===== src/rtl/fifo_stream_reader.sv =====
// Read-side FIFO drain engine: pops under a credit limit, realigns data returning
// after the fixed read latency, and streams it out through a skid buffer.
module fifo_stream_reader #(
  parameter int unsigned DATA_WIDTH = 8,
  parameter int unsigned RD_LATENCY = 2,
  parameter int unsigned SKID_DEPTH = 4,
  parameter int unsigned CNT_WIDTH  = 16
) (
  input  logic                  rclk,
  input  logic                  rrst,
  input  logic                  enable,
  input  logic                  fifo_empty,
  output logic                  fifo_rd_en,
  input  logic [DATA_WIDTH-1:0] fifo_rd_data,
  output logic                  m_valid,
  input  logic                  m_ready,
  output logic [DATA_WIDTH-1:0] m_data,
  output logic                  idle,
  output logic [CNT_WIDTH-1:0]  words_out
);

  localparam int unsigned IDX_W = $clog2(SKID_DEPTH);
  localparam int unsigned PTR_W = IDX_W + 1;
  localparam int unsigned CRD_W = $clog2(SKID_DEPTH + RD_LATENCY + 1);

  logic [RD_LATENCY-1:0] pipe;
  logic [DATA_WIDTH-1:0] mem [SKID_DEPTH];
  logic [PTR_W-1:0]      wr_ptr;
  logic [PTR_W-1:0]      rd_ptr;
  logic [PTR_W-1:0]      occ;
  logic [CRD_W-1:0]      inflight;
  logic [CRD_W-1:0]      credits;
  logic                  land;
  logic                  take;
  logic                  full;

  // Occupancy and credit accounting from registered state only.
  always_comb begin
    inflight = '0;
    for (int i = 0; i < int'(RD_LATENCY); i++) begin
      inflight = inflight + CRD_W'(pipe[i]);
    end
    occ     = wr_ptr - rd_ptr;
    credits = CRD_W'(occ) + inflight;
    full    = (wr_ptr[IDX_W-1:0] == rd_ptr[IDX_W-1:0]) && (wr_ptr[IDX_W] != rd_ptr[IDX_W]);
    land    = pipe[RD_LATENCY-1];
  end

  // Pop only when the landing word is guaranteed a skid slot.
  always_comb begin
    fifo_rd_en = !rrst && enable && !fifo_empty && (credits < CRD_W'(SKID_DEPTH));
    m_valid    = (occ != '0);
    m_data     = mem[rd_ptr[IDX_W-1:0]];
    idle       = (occ == '0) && (inflight == '0);
    take       = m_valid && m_ready;
  end

  always_ff @(posedge rclk) begin
    if (rrst) begin
      pipe      <= '0;
      wr_ptr    <= '0;
      rd_ptr    <= '0;
      words_out <= '0;
      for (int i = 0; i < int'(SKID_DEPTH); i++) begin
        mem[i] <= '0;
      end
    end else begin
      pipe[0] <= fifo_rd_en;
      for (int i = 1; i < int'(RD_LATENCY); i++) begin
        pipe[i] <= pipe[i-1];
      end
      // Last pipe stage marks the cycle the FIFO word is on fifo_rd_data.
      if (land) begin
        mem[wr_ptr[IDX_W-1:0]] <= fifo_rd_data;
        wr_ptr                 <= wr_ptr + PTR_W'(1);
      end
      if (take) begin
        rd_ptr    <= rd_ptr + PTR_W'(1);
        words_out <= words_out + CNT_WIDTH'(1);
      end
    end
  end

endmodule


===== config.mk =====
export PLATFORM = ihp-sg13g2
export DESIGN_NAME = fifo_stream_reader
export DESIGN_NICKNAME = d
export VERILOG_FILES = /design/src/rtl/fifo_stream_reader.sv
export SDC_FILE = /design/constraint.sdc
export NUM_CORES = 1
export LEC_CHECK = 0
export BUFFER_PORTS_ARGS = -buffer_cell sg13g2_buf_2
export CORE_ASPECT_RATIO = 1.75
export CORE_MARGIN = 20
export CORE_UTILIZATION = 34
export DETAILED_ROUTE_END_ITERATION = 8
export PLACE_DENSITY = 0.58
export SYNTH_ARGS = -nofsm -noshare
export SYNTH_HDL_FRONTEND = slang
export SYNTH_SLANG_ARGS = --single-unit

===== constraint.sdc =====
create_clock -name rclk -period 1.15 [get_ports rclk]
set_clock_uncertainty 0.1 [all_clocks]
set_input_delay 0.115 -clock rclk [delete_from_list [all_inputs] [get_ports rclk]]
set_output_delay 0.115 -clock rclk [all_outputs]
set_load 0.1 [all_outputs]

==> out/results.tsv, run 1 <==
stage	metric	value	unit
synth	seq_area_frac_synth	0.5341	
floorplan	initial_core_util	0.3479	
sta	rsz0062_at_grt	true	
placed_design	pre_cts_ws	-0.1475	ns
placed_design	place_congestion	0.4971	
global_routing	grt_pass1_wl	15.24	mm
status	run_status	complete, but fails checks	
worst_setup_path	cp_max_fo	3	
global_routing	gr-total-overflow	0	
clock_network	htreeDepth	4	
drt	drtIter0Drc	89	
sta	fin_ws	-0.4080	ns
pwr	power_density	775.3	nW/um2
placed_design	dpl.hpwl	7.195	mm
drt	vias	2193	
status	violations	fanout limit, setup timing	
pwr	total_power	6.291	mW
worst_setup_path	rr_startpoint	rd_ptr[2]	
sta	tightest_slew	0.2211	ns
drt	wl_per_cell	22.25	um
floorplan	tapCellCount	0	
job	drv_cap	0	
worst_setup_path	setup.worst_path.class	register to output port	
drt	route.metal3.wl	3.508	mm
worst_setup_path	path_cells	xnor2_1 > mux2_2 > o21ai_1 > xnor2_1 > nor4_2 > buf_16	
placed_design	portBuffers	39	
finish	final_cell_area	8114	um2
floorplan	die_width	134.6	um
synth	synthFlopType	dfrbpq_1	
sta	fmax	641.8	MHz
synth	synth_area	5320	um2
clock_network	root_buffer	buf_8	
worst_hold_path	hold_path_class	input port to register	
clock_network	cts_tree	built	
clock_network	clk_pin_slew	0.03	ns
global_routing	antenna_found_initial	0	
drt	postRouteAntennaNets	0	
worst_setup_path	cp-end-kind	output port	
drt	wl_metal2	6.217	mm
floorplan	rows	43	
synth	syn_avg_cell_area	20.38	um2
sta	finalHoldViolCount	0	
synth	synth_warnings	1	
floorplan	die-area	27650	um2
finish	antenna_cells	0	
pwr	vdd_ir_drop_max	6.170	mV
worst_setup_path	start_kind	register	
synth	yosysTopAreaCell	dfrbpq_1	
finish	drive_gt1_frac	0.2574	
sta	slew_headroom	0.9118	
drt	wl_metal4	43	um
sta	fanout_violations	1	
drt	vias_per_cell	4.995	
drt	routed.top_layer	Metal4	
synth	synth_top_area_share	0.5341	
synth	yosys-top-cells-area	dfrbpq_1 (53%), mux2_1 (8.2%), mux4_1 (5.7%), xor2_1 (5.7%), nor2b_1 (4.8%)	
worst_hold_path	worst_hold_startpoint	m_ready	
worst_setup_path	critPathLaunch	wr_ptr[1]	
finish	fin_nets	439	
clock_network	cts_sinks	58	
sta	post-route-min-period	1.558	ns
worst_setup_path	crit_slowest_cell	mux2_2	
synth	synth_seq_cells	58	
placed_design	place_area	6730	um2
global_routing	grt_max_degree	17	
worst_setup_path	cp_common_cell	xnor2_1	
clock_network	insertion_delay	0.29	ns
sta	slew_viol_final	0	
worst_setup_path	required	0.94	ns
synth	ys_types	28	
floorplan	ioPinCount	40	
drt	first_pass_iters	4	
synth	synthCells	261	
floorplan	coreArea	15290	um2
pwr	leakagePower	521.1	nW
drt	drc	0	
sta	fin_crit_sh	1.355	
floorplan	die_y	205.5	um
worst_setup_path	crit_arrival	1.34	ns
worst_setup_path	crit_path_max_incr_delay	0.20	ns
sta	timing.hold.ws	0.02284	ns
clock_network	cts-buffers-inserted	17	
clock_network	cts_max_path_buffers	2	
sta	tns	-5.192	ns
global_routing	grt_pass1_vias	2354	
sta	finalSetupViolations	32	
finish	area_delta_synth_final	52.52	%
drt	routed_wl	9.769	mm
global_routing	grt_usage	0.05198	
## Yosys cell counts (3+ instances only)
cell type,n
xor2_1,21
xnor2_1,5
nor2_1,24
nand2_1,17
mux4_1,8
nand2b_1,4
nor2b_1,28
dfrbpq_1,58
and2_1,7
nand3_1,11
a21oi_1,10
mux2_1,24
buf_1,13
and3_1,3
nand4_1,10
## layer usage
metal,GRT usage,vias up
Metal5,0,-
Metal4,0,0
Metal3,0.07030,6
Metal2,0.1465,948
Metal1,-,1239
## area by class of cell
type,count,area [um2]
Tie cell,58,420.9
Multi-Input combinational cell,183,2299
Inverter,1,5.443
Clock buffer,26,814.7
Fill cell,840,7178
Clock inverter,6,32.66
Sequential cell,58,2874
Timing Repair Buffer,107,1667
## layout by cell type (no fill, tap or decap), drive strengths merged, types with 3 or more instances in the layout
cell / n
tiehi: 58
mux4: 8
nor2b: 28
inv: 7
nand4: 10
and2: 7
xnor2: 5
and3: 3
dlygate4sd3: 10
buf: 123
and4: 3
nand2b: 4
a21oi: 10
nand2: 18
mux2: 25
nand3: 11
dfrbpq: 58
nor2: 24
xor2: 21
## cell families (layout without fill, tap and decap cells)
group / Yosys count / after routing / synth area share
AO/OA/AOI/OAI: 12 / 12 / 0.02046
XOR/XNOR: 26 / 26 / 0.07094
buffers and inverters: 19 / 140 / 0.04195
flip-flops: 58 / 58 / 0.5341
multiplexers: 33 / 33 / 0.1429
other: 1 / 58 / 0.001364
AND/OR/NAND/NOR: 112 / 112 / 0.1883
## flip-flops by register name (all words and copies together) (netlist names), named ones only
register   cells
rd_ptr         3
wr_ptr         3
words_out     16
mem           32
pipe           2
## stage by stage
stage | utilization | std cells
floorplan | - | 318
global placement | 0.4401 | 384
detailed placement | 0.4401 | 384
CTS | 0.5158 | 430
global route | 0.5306 | 439
finish | 0.5306 | 439
## timing repair
| action | in CTS | in global routing |
|---|---|---|
| hold buffers | 10 | 0 |
| setup buffers | 5 | 10 |
| endpoints found under the hold margin | 33 | 0 |
| setup endpoints to repair | 28 | 50 |
| gates resized for setup | 14 | 20 |
| pin swaps | 15 | 12 |
## critical path: cells and delay by family, from the launching register on
kind                      cells  cell delay (ns)
AOI/OAI and AO/OA             1             0.11
xor gates and xnor gates      2             0.21
buffers and inverters         1             0.15
DFF                           1             0.19
muxes                         1             0.20
and+or+nand+nor               1             0.19
## path summary, 6_finish.rpt
kind,to,slack [ns],cells past startpoint
worst max-delay path,fifo_rd_en,-0.41,6
worst min register to register,pipe[1],0.19,1
worst min-delay path,words_out[6],0.02,4
worst max register to register,words_out[15],-0.28,12
## report_power, final
part | total [mW] | switching [mW] | internal [mW]
registers | 2.77 | 0.00748 | 2.76
logic | 0.536 | 0.233 | 0.303
clock network | 2.98 | 0.802 | 2.18
total | 6.29 | 1.04 | 5.25
Power figures use the tool's default switching activity.
==> run 2, diff against run 1 <==
--- a/config.mk
+++ b/config.mk
@@ -5,12 +5,13 @@
 export SDC_FILE = /design/constraint.sdc
 export NUM_CORES = 1
 export LEC_CHECK = 0
-export BUFFER_PORTS_ARGS = -buffer_cell sg13g2_buf_2
 export CORE_ASPECT_RATIO = 1.75
 export CORE_MARGIN = 20
 export CORE_UTILIZATION = 34
 export DETAILED_ROUTE_END_ITERATION = 8
-export PLACE_DENSITY = 0.58
+export DONT_BUFFER_PORTS = 1
+export HOLD_SLACK_MARGIN = 0.08
+export PLACE_DENSITY = 0.55
 export SYNTH_ARGS = -nofsm -noshare
 export SYNTH_HDL_FRONTEND = slang
 export SYNTH_SLANG_ARGS = --single-unit
==> run 2 against run 1 <==
Against the previous run: the flow still finishes with violations (fanout limit, setup timing); wire length increased by 3.0%; hold slack improved by 0.11 ns; non-clock buffer count decreased by 22; die area unchanged; cell count decreased by 5.2%; sequential power about the same; final area decreased by 5.1%; count of clock-buffer cells in the layout decreased by 1; global-route usage increased by 0.070 points; flip-flop and latch count unchanged; utilization decreased by 2.7 points; critical endpoint unchanged; largest cell class unchanged; largest power group unchanged.
==> out/results.tsv, run 2 (same netlist as run 1, synthesis figures left out) <==
stage	metric	value	unit	change
finish	top_register	mem		
sta	tightest_slew	0.4591	ns	+0.2380 ns
sta	timing.hold.ws	0.1339	ns	+0.1111 ns
worst_setup_path	crit_arrival	1.30	ns	-0.04 ns
worst_setup_path	cp-end-kind	output port		
worst_hold_path	whs_path_depth	3		-1
drt	drtIter0Drc	97		+9.0%
sta	slew_viol_final	0		unchanged
finish	fin_nets	417		-5.0%
drt	first_pass_iters	4		unchanged
clock_network	root_buffer	buf_8		
clock_network	insertion_delay	0.29	ns	about the same
floorplan	die_width	134.6	um	unchanged
global_routing	antenna_found_initial	0		unchanged
worst_hold_path	worst_hold_startpoint	rrst		
worst_setup_path	rrSetupSlack	-0.22	ns	+0.06 ns
clock_network	clk_pin_slew	0.03	ns	about the same
sta	finalSetupViolations	32		unchanged
worst_setup_path	rr_startpoint	wr_ptr[1]		
clock_network	cts_tree	built		
drt	wl_per_cell	24.18	um	+8.7%
status	run_status	complete, but fails checks		
sta	finalHoldViolCount	0		unchanged
placed_design	dpl.hpwl	6.580	mm	-8.6%
clock_network	htreeDepth	4		unchanged
pwr	total_power	6.245	mW	-0.72%
job	drv_cap	0		unchanged
sta	fin_ws	-0.3666	ns	+0.04140 ns
sta	fanout_violations	1		unchanged
floorplan	initial_core_util	0.3479		unchanged
floorplan	coreArea	15290	um2	unchanged
pwr	vdd_ir_drop_max	10.23	mV	+66%
placed_design	dp.cells	352		-8.3%
finish	finalNonFillerCells	416		-5.2%
global_routing	grt_max_degree	58		+41
placed_design	place_congestion	0.5029		+1.2%
drt	drc	0		unchanged
sta	slew_headroom	0.8169		-0.09492
sta	fmax	659.4	MHz	+2.7%
worst_hold_path	hold_path_class	input port to register		
finish	area_delta_synth_final	44.75	%	
placed_design	place_area	6211	um2	-7.7%
drt	routed_wl	10.06	mm	+3.0%
worst_setup_path	cp_max_fo	3		unchanged
finish	drive_gt1_frac	0.1971		-0.06029
clock_network	cts_max_path_buffers	2		unchanged
placed_design	portBuffers	0		-100%
global_routing	grt_pass1_vias	2255		-4.2%
clock_network	cts-buffers-inserted	17		unchanged
finish	final_cell_area	7700	um2	-5.1%
global_routing	gr-total-overflow	0		unchanged
clock_network	cts_sinks	58		unchanged
worst_setup_path	start_kind	register		
sta	rsz0062_at_grt	true		
sta	post-route-min-period	1.517	ns	-0.04140 ns
worst_setup_path	required	0.94	ns	about the same
finish	antenna_cells	0		unchanged
pwr	power_density	811.0	nW/um2	+4.6%
floorplan	tapCellCount	0		unchanged
finish	largest_reg_flops	32		unchanged
worst_setup_path	r2r_end	words_out[7]		
floorplan	rows	43		unchanged
global_routing	grt_usage	0.05268		+0.0007034
finish	final_common_cell	tiehi		
status	violations	fanout limit, setup timing		
sta	fin_crit_sh	1.319		-0.03600
worst_setup_path	setup.worst_path.class	register to output port		
floorplan	ioPinCount	40		unchanged
drt	postRouteAntennaNets	0		unchanged
drt	vias_per_cell	5.067		+1.4%
floorplan	die-area	27650	um2	unchanged
finish	layout_common_cells	tiehi (58), buf_1 (41), dfrbpq_1 (41)		
pwr	leakagePower	535.7	nW	+2.8%
worst_setup_path	ff2ff_path_depth	11		-1
global_routing	grt_pass1_wl	15.27	mm	+0.24%
finish	reg_top3	mem (32), words_out (16)		
floorplan	die_y	205.5	um	unchanged
worst_hold_path	whs_endpoint	mem[2][1]		
drt	vias	2108		-3.9%
[run 2: cell types whose count changed in the layout (fill, tap and decap cells not counted), moves of 2 or more]
cell           delta
buf_16            -7
buf_8             +4
buf_2            -21
dlygate4sd3_1     +3
buf_4             -2
[run 2: timing repair]
action,CTS,global route
resized for setup,19,13
pin swaps,17,11
hold buffers,13,0
setup endpoints to repair,22,40
endpoints found under the hold margin,58,0
setup buffers,8,6
[run 2: power breakdown]
part | internal, mW | total (mW) | switching, mW
Combinational | 0.268 | 0.492 | 0.224
Sequential | 2.76 | 2.77 | 0.00883
Clock | 2.17 | 2.98 | 0.809
Total | 5.20 | 6.25 | 1.04
[run 2: cell type report]
| type | instances | area, um2 |
|---|---|---|
| Clock inverter | 6 | 32.66 |
| Clock buffer | 25 | 807.4 |
| Fill cell | 866 | 7591 |
| Sequential cell | 58 | 2872 |
| Multi-Input combinational cell | 183 | 2281 |
| Timing Repair Buffer | 85 | 1281 |
| Inverter | 1 | 5.443 |
| Tie cell | 58 | 420.9 |
[run 2: worst max path at each step]
stage	end	slack (ns)	startpoint
CTS	fifo_rd_en	-0.41	wr_ptr[1]
detailed placement	fifo_rd_en	-0.12	rd_ptr[1]
finish	fifo_rd_en	-0.37	wr_ptr[1]
global placement	fifo_rd_en	-0.09	rd_ptr[1]
floorplan	fifo_rd_en	-0.52	wr_ptr[1]
global route	fifo_rd_en	-0.49	wr_ptr[1]
[run 2: metrics by stage]
step           setup WS [ns]  TNS [ns]  utilization
2_1_floorplan        -0.5185    -1.381            -
3_3_place_gp        -0.08579   -0.2129       0.4061
3_5_place_dp         -0.1210   -0.3344       0.4061
4_1_cts              -0.4069    -18.95       0.4943
5_1_grt              -0.4941    -6.386       0.5036
6_report             -0.3666    -3.700       0.5036
[run 2: critical path, stage by stage (launching register included)]
cell and delay, ns:
dfrbpq_2 0.19, xnor2_1 0.11, mux2_2 0.20, o21ai_1 0.12, xnor2_1 0.11, nor4_2 0.13, buf_8 0.15
[run 2: per-layer routing]
metal / global-route usage / wire length [um] / part of all wire
Metal3: 0.07395 / 3761 / 0.37
Metal4: 0 / 98 / 0.0097
Metal5: 0 / 0 / 0
Metal2: 0.1450 / 6199 / 0.62
==> run 3, diff against run 2 <==
==> constraint.sdc (replaced) <==
create_clock -name rclk -period 1.25 [get_ports rclk]
set_clock_uncertainty 0.1 [all_clocks]
set_input_delay 0.125 -clock rclk [delete_from_list [all_inputs] [get_ports rclk]]
set_output_delay 0.125 -clock rclk [all_outputs]
set_load 0.1 [all_outputs]
==> run 3 against run 2 <==
Against the previous run: wire length shrank 1.1%; hold slack gained 0.013 ns; final area shrank 2.3%; flip-flop and latch count is the same; count of clock-buffer cells in the layout is the same; via count grew 1.3%; die area is the same; worst setup slack gained 0.081 ns; critical path depth is the same; the flow still finishes with violations (fanout limit, setup timing); sequential share of layout area grew 0.89 points; total power shrank 8.8%; combinational power shrank 17%.
==> out/results.tsv, run 3 (same netlist as run 1, synthesis figures left out) <==
stage	metric	value	unit	change
status	run_status	complete, but fails checks		
status	violations	fanout limit, setup timing		
floorplan	coreArea	15290	um2	unchanged
placed_design	portBuffers	0		unchanged
worst_setup_path	crit_path_max_incr_delay	0.20	ns	about the same
finish	multi_input_area	2290	um2	+0.40%
worst_setup_path	path_depth	6		unchanged
sta	rsz0062_at_grt	true		
worst_setup_path	crit_arrival	1.31	ns	about the same
global_routing	grt_pass1_wl	15.10	mm	-1.1%
pwr	power_density	756.5	nW/um2	-6.7%
finish	finalNonFillerCells	412		-0.96%
floorplan	ioPinCount	40		unchanged
placed_design	dp.cells	345		-2.0%
pwr	vdd_ir_drop_max	6.569	mV	-36%
drt	first_pass_iters	4		unchanged
finish	area_delta_synth_final	41.47	%	
sta	fanout_violations	1		unchanged
finish	fin_util	0.4922		-0.01139
drt	postRouteAntennaNets	0		unchanged
worst_hold_path	whs_path_depth	3		unchanged
sta	slew_viol_final	0		unchanged
sta	tightest_slew	0.4664	ns	+0.007298 ns
drt	route.metal3.wl	3.828	mm	+1.8%
drt	vias	2136		+1.3%
worst_setup_path	critPathTopFamily	XOR/XNOR gates		
floorplan	die_width	134.6	um	unchanged
worst_setup_path	path_buf_inv	1		unchanged
worst_setup_path	start_kind	register		
finish	fin_nets	413		-0.96%
finish	drive_gt1_frac	0.1796		-0.01750
floorplan	rows	43		unchanged
sta	finalSetupViolations	14		-56%
drt	wl_per_cell	24.15	um	-0.11%
clock_network	cts_tree	built		
finish	reg_top3	mem (32), words_out (16)		
clock_network	cts_sinks	58		unchanged
global_routing	gr-total-overflow	0		unchanged
sta	fin_crit_sh	1.229		
finish	layout_common_cells	tiehi (58), buf_1 (47), dfrbpq_1 (40)		
worst_setup_path	crit_slowest_cell	dfrbpq_2		
finish	final_common_cell	tiehi		
pwr	leakagePower	540.4	nW	+0.88%
worst_setup_path	cp-end-kind	output port		
drt	wl_metal2	6.087	mm	-1.8%
sta	fmax	651.1	MHz	
sta	post-route-min-period	1.536	ns	
drt	drc	0		unchanged
drt	vias_per_cell	5.184		+2.3%
floorplan	die_y	205.5	um	unchanged
worst_setup_path	cp_common_cell	xnor2_1		
placed_design	dpl.hpwl	6.475	mm	-1.6%
floorplan	tapCellCount	0		unchanged
finish	top_register	mem		
worst_setup_path	required	1.02	ns	+0.08 ns
finish	largest_reg_flops	32		unchanged
global_routing	grt_max_degree	58		unchanged
finish	antenna_cells	0		unchanged
clock_network	clk_pin_slew	0.03	ns	about the same
finish	fill_cells	887		+2.4%
worst_setup_path	cp_max_fo	2		-1
drt	drtIter0Drc	84		-13%
global_routing	grt_usage	0.05202		-0.0006664
worst_setup_path	ff2ff_path_depth	10		-1
clock_network	cts_max_path_buffers	2		unchanged
drt	routed_wl	9.951	mm	-1.1%
finish	seq_area	2874	um2	about the same
sta	slew_headroom	0.8140		-0.002911
worst_setup_path	setup.worst_path.class	register to output port		
sta	fin_ws	-0.2859	ns	+0.08068 ns
sta	finalHoldViolCount	0		unchanged
clock_network	htreeDepth	4		unchanged
clock_network	cts-buffers-inserted	17		unchanged
drt	wl_metal4	35	um	-64%
job	drv_cap	0		unchanged
global_routing	antenna_found_initial	0		unchanged
clock_network	root_buffer	buf_8		
floorplan	initial_core_util	0.3479		unchanged
sta	tns	-1.117	ns	+2.583 ns
worst_hold_path	hold_path_class	input port to register		
clock_network	insertion_delay	0.29	ns	about the same
floorplan	die-area	27650	um2	unchanged
placed_design	place_congestion	0.5022		-0.14%
global_routing	grt_pass1_vias	2200		-2.4%
worst_setup_path	path_cells	xnor2_1 > mux2_2 > o21ai_1 > xnor2_1 > nor4_2 > buf_8		
run 3: through the flow:
step | power (mW) | instance area (um2) | hold slack, ns | setup WS, ns
2_1_floorplan | 2.790 | 5773 | 0.08513 | -0.4285
3_3_place_gp | 2.812 | 6033 | 0.08807 | 0.001707
3_5_place_dp | 2.812 | 6033 | 0.08712 | -0.02608
4_1_cts | 5.697 | 7281 | 0.1304 | -0.3286
5_1_grt | 5.880 | 7526 | 0.1415 | -0.3895
6_report | 5.694 | 7526 | 0.1472 | -0.2859
run 3: area by class of cell:
class	instances	share of cell area
Timing Repair Buffer	81	0.1456
Sequential cell	58	0.3819
Tie cell	58	0.05593
Inverter	1	0.0007232
Clock inverter	6	0.004339
Clock buffer	25	0.1073
Multi-Input combinational cell	183	0.3042
run 3: final timing paths:
path / start / to / slack (ns)
setup / recovery: rd_ptr[1] / fifo_rd_en / -0.29
hold / removal: rrst / mem[2][6] / 0.15
setup reg to reg: rd_ptr[2] / words_out[9] / -0.10
hold reg to reg: pipe[0] / pipe[1] / 0.20
run 3: where the power goes:
group / internal [mW] / switching, mW
clock network: 2.00 / 0.736
logic: 0.210 / 0.200
registers: 2.54 / 0.00800
run 3: routing by layer:
layer | part of all wire | vias up | GRT usage
Metal3 | 0.38 | 4 | 0.06926
Metal5 | 0 | - | 0
Metal4 | 0.0035 | 0 | 0
Metal2 | 0.61 | 952 | 0.1481
Metal1 | - | 1180 | -
run 3: worst min-delay path: stages:
cell      delay, ns
nand3b_1       0.05
buf_2          0.17
mux2_1         0.13
run 3: what timing repair did:
action / 4_1_cts / 5_1_grt
setup buffers: 5 / 9
setup endpoints to repair: 18 / 33
gates resized for setup: 20 / 16
hold buffers: 13 / 0
pin swaps: 13 / 13
hold endpoints to repair: 58 / 0
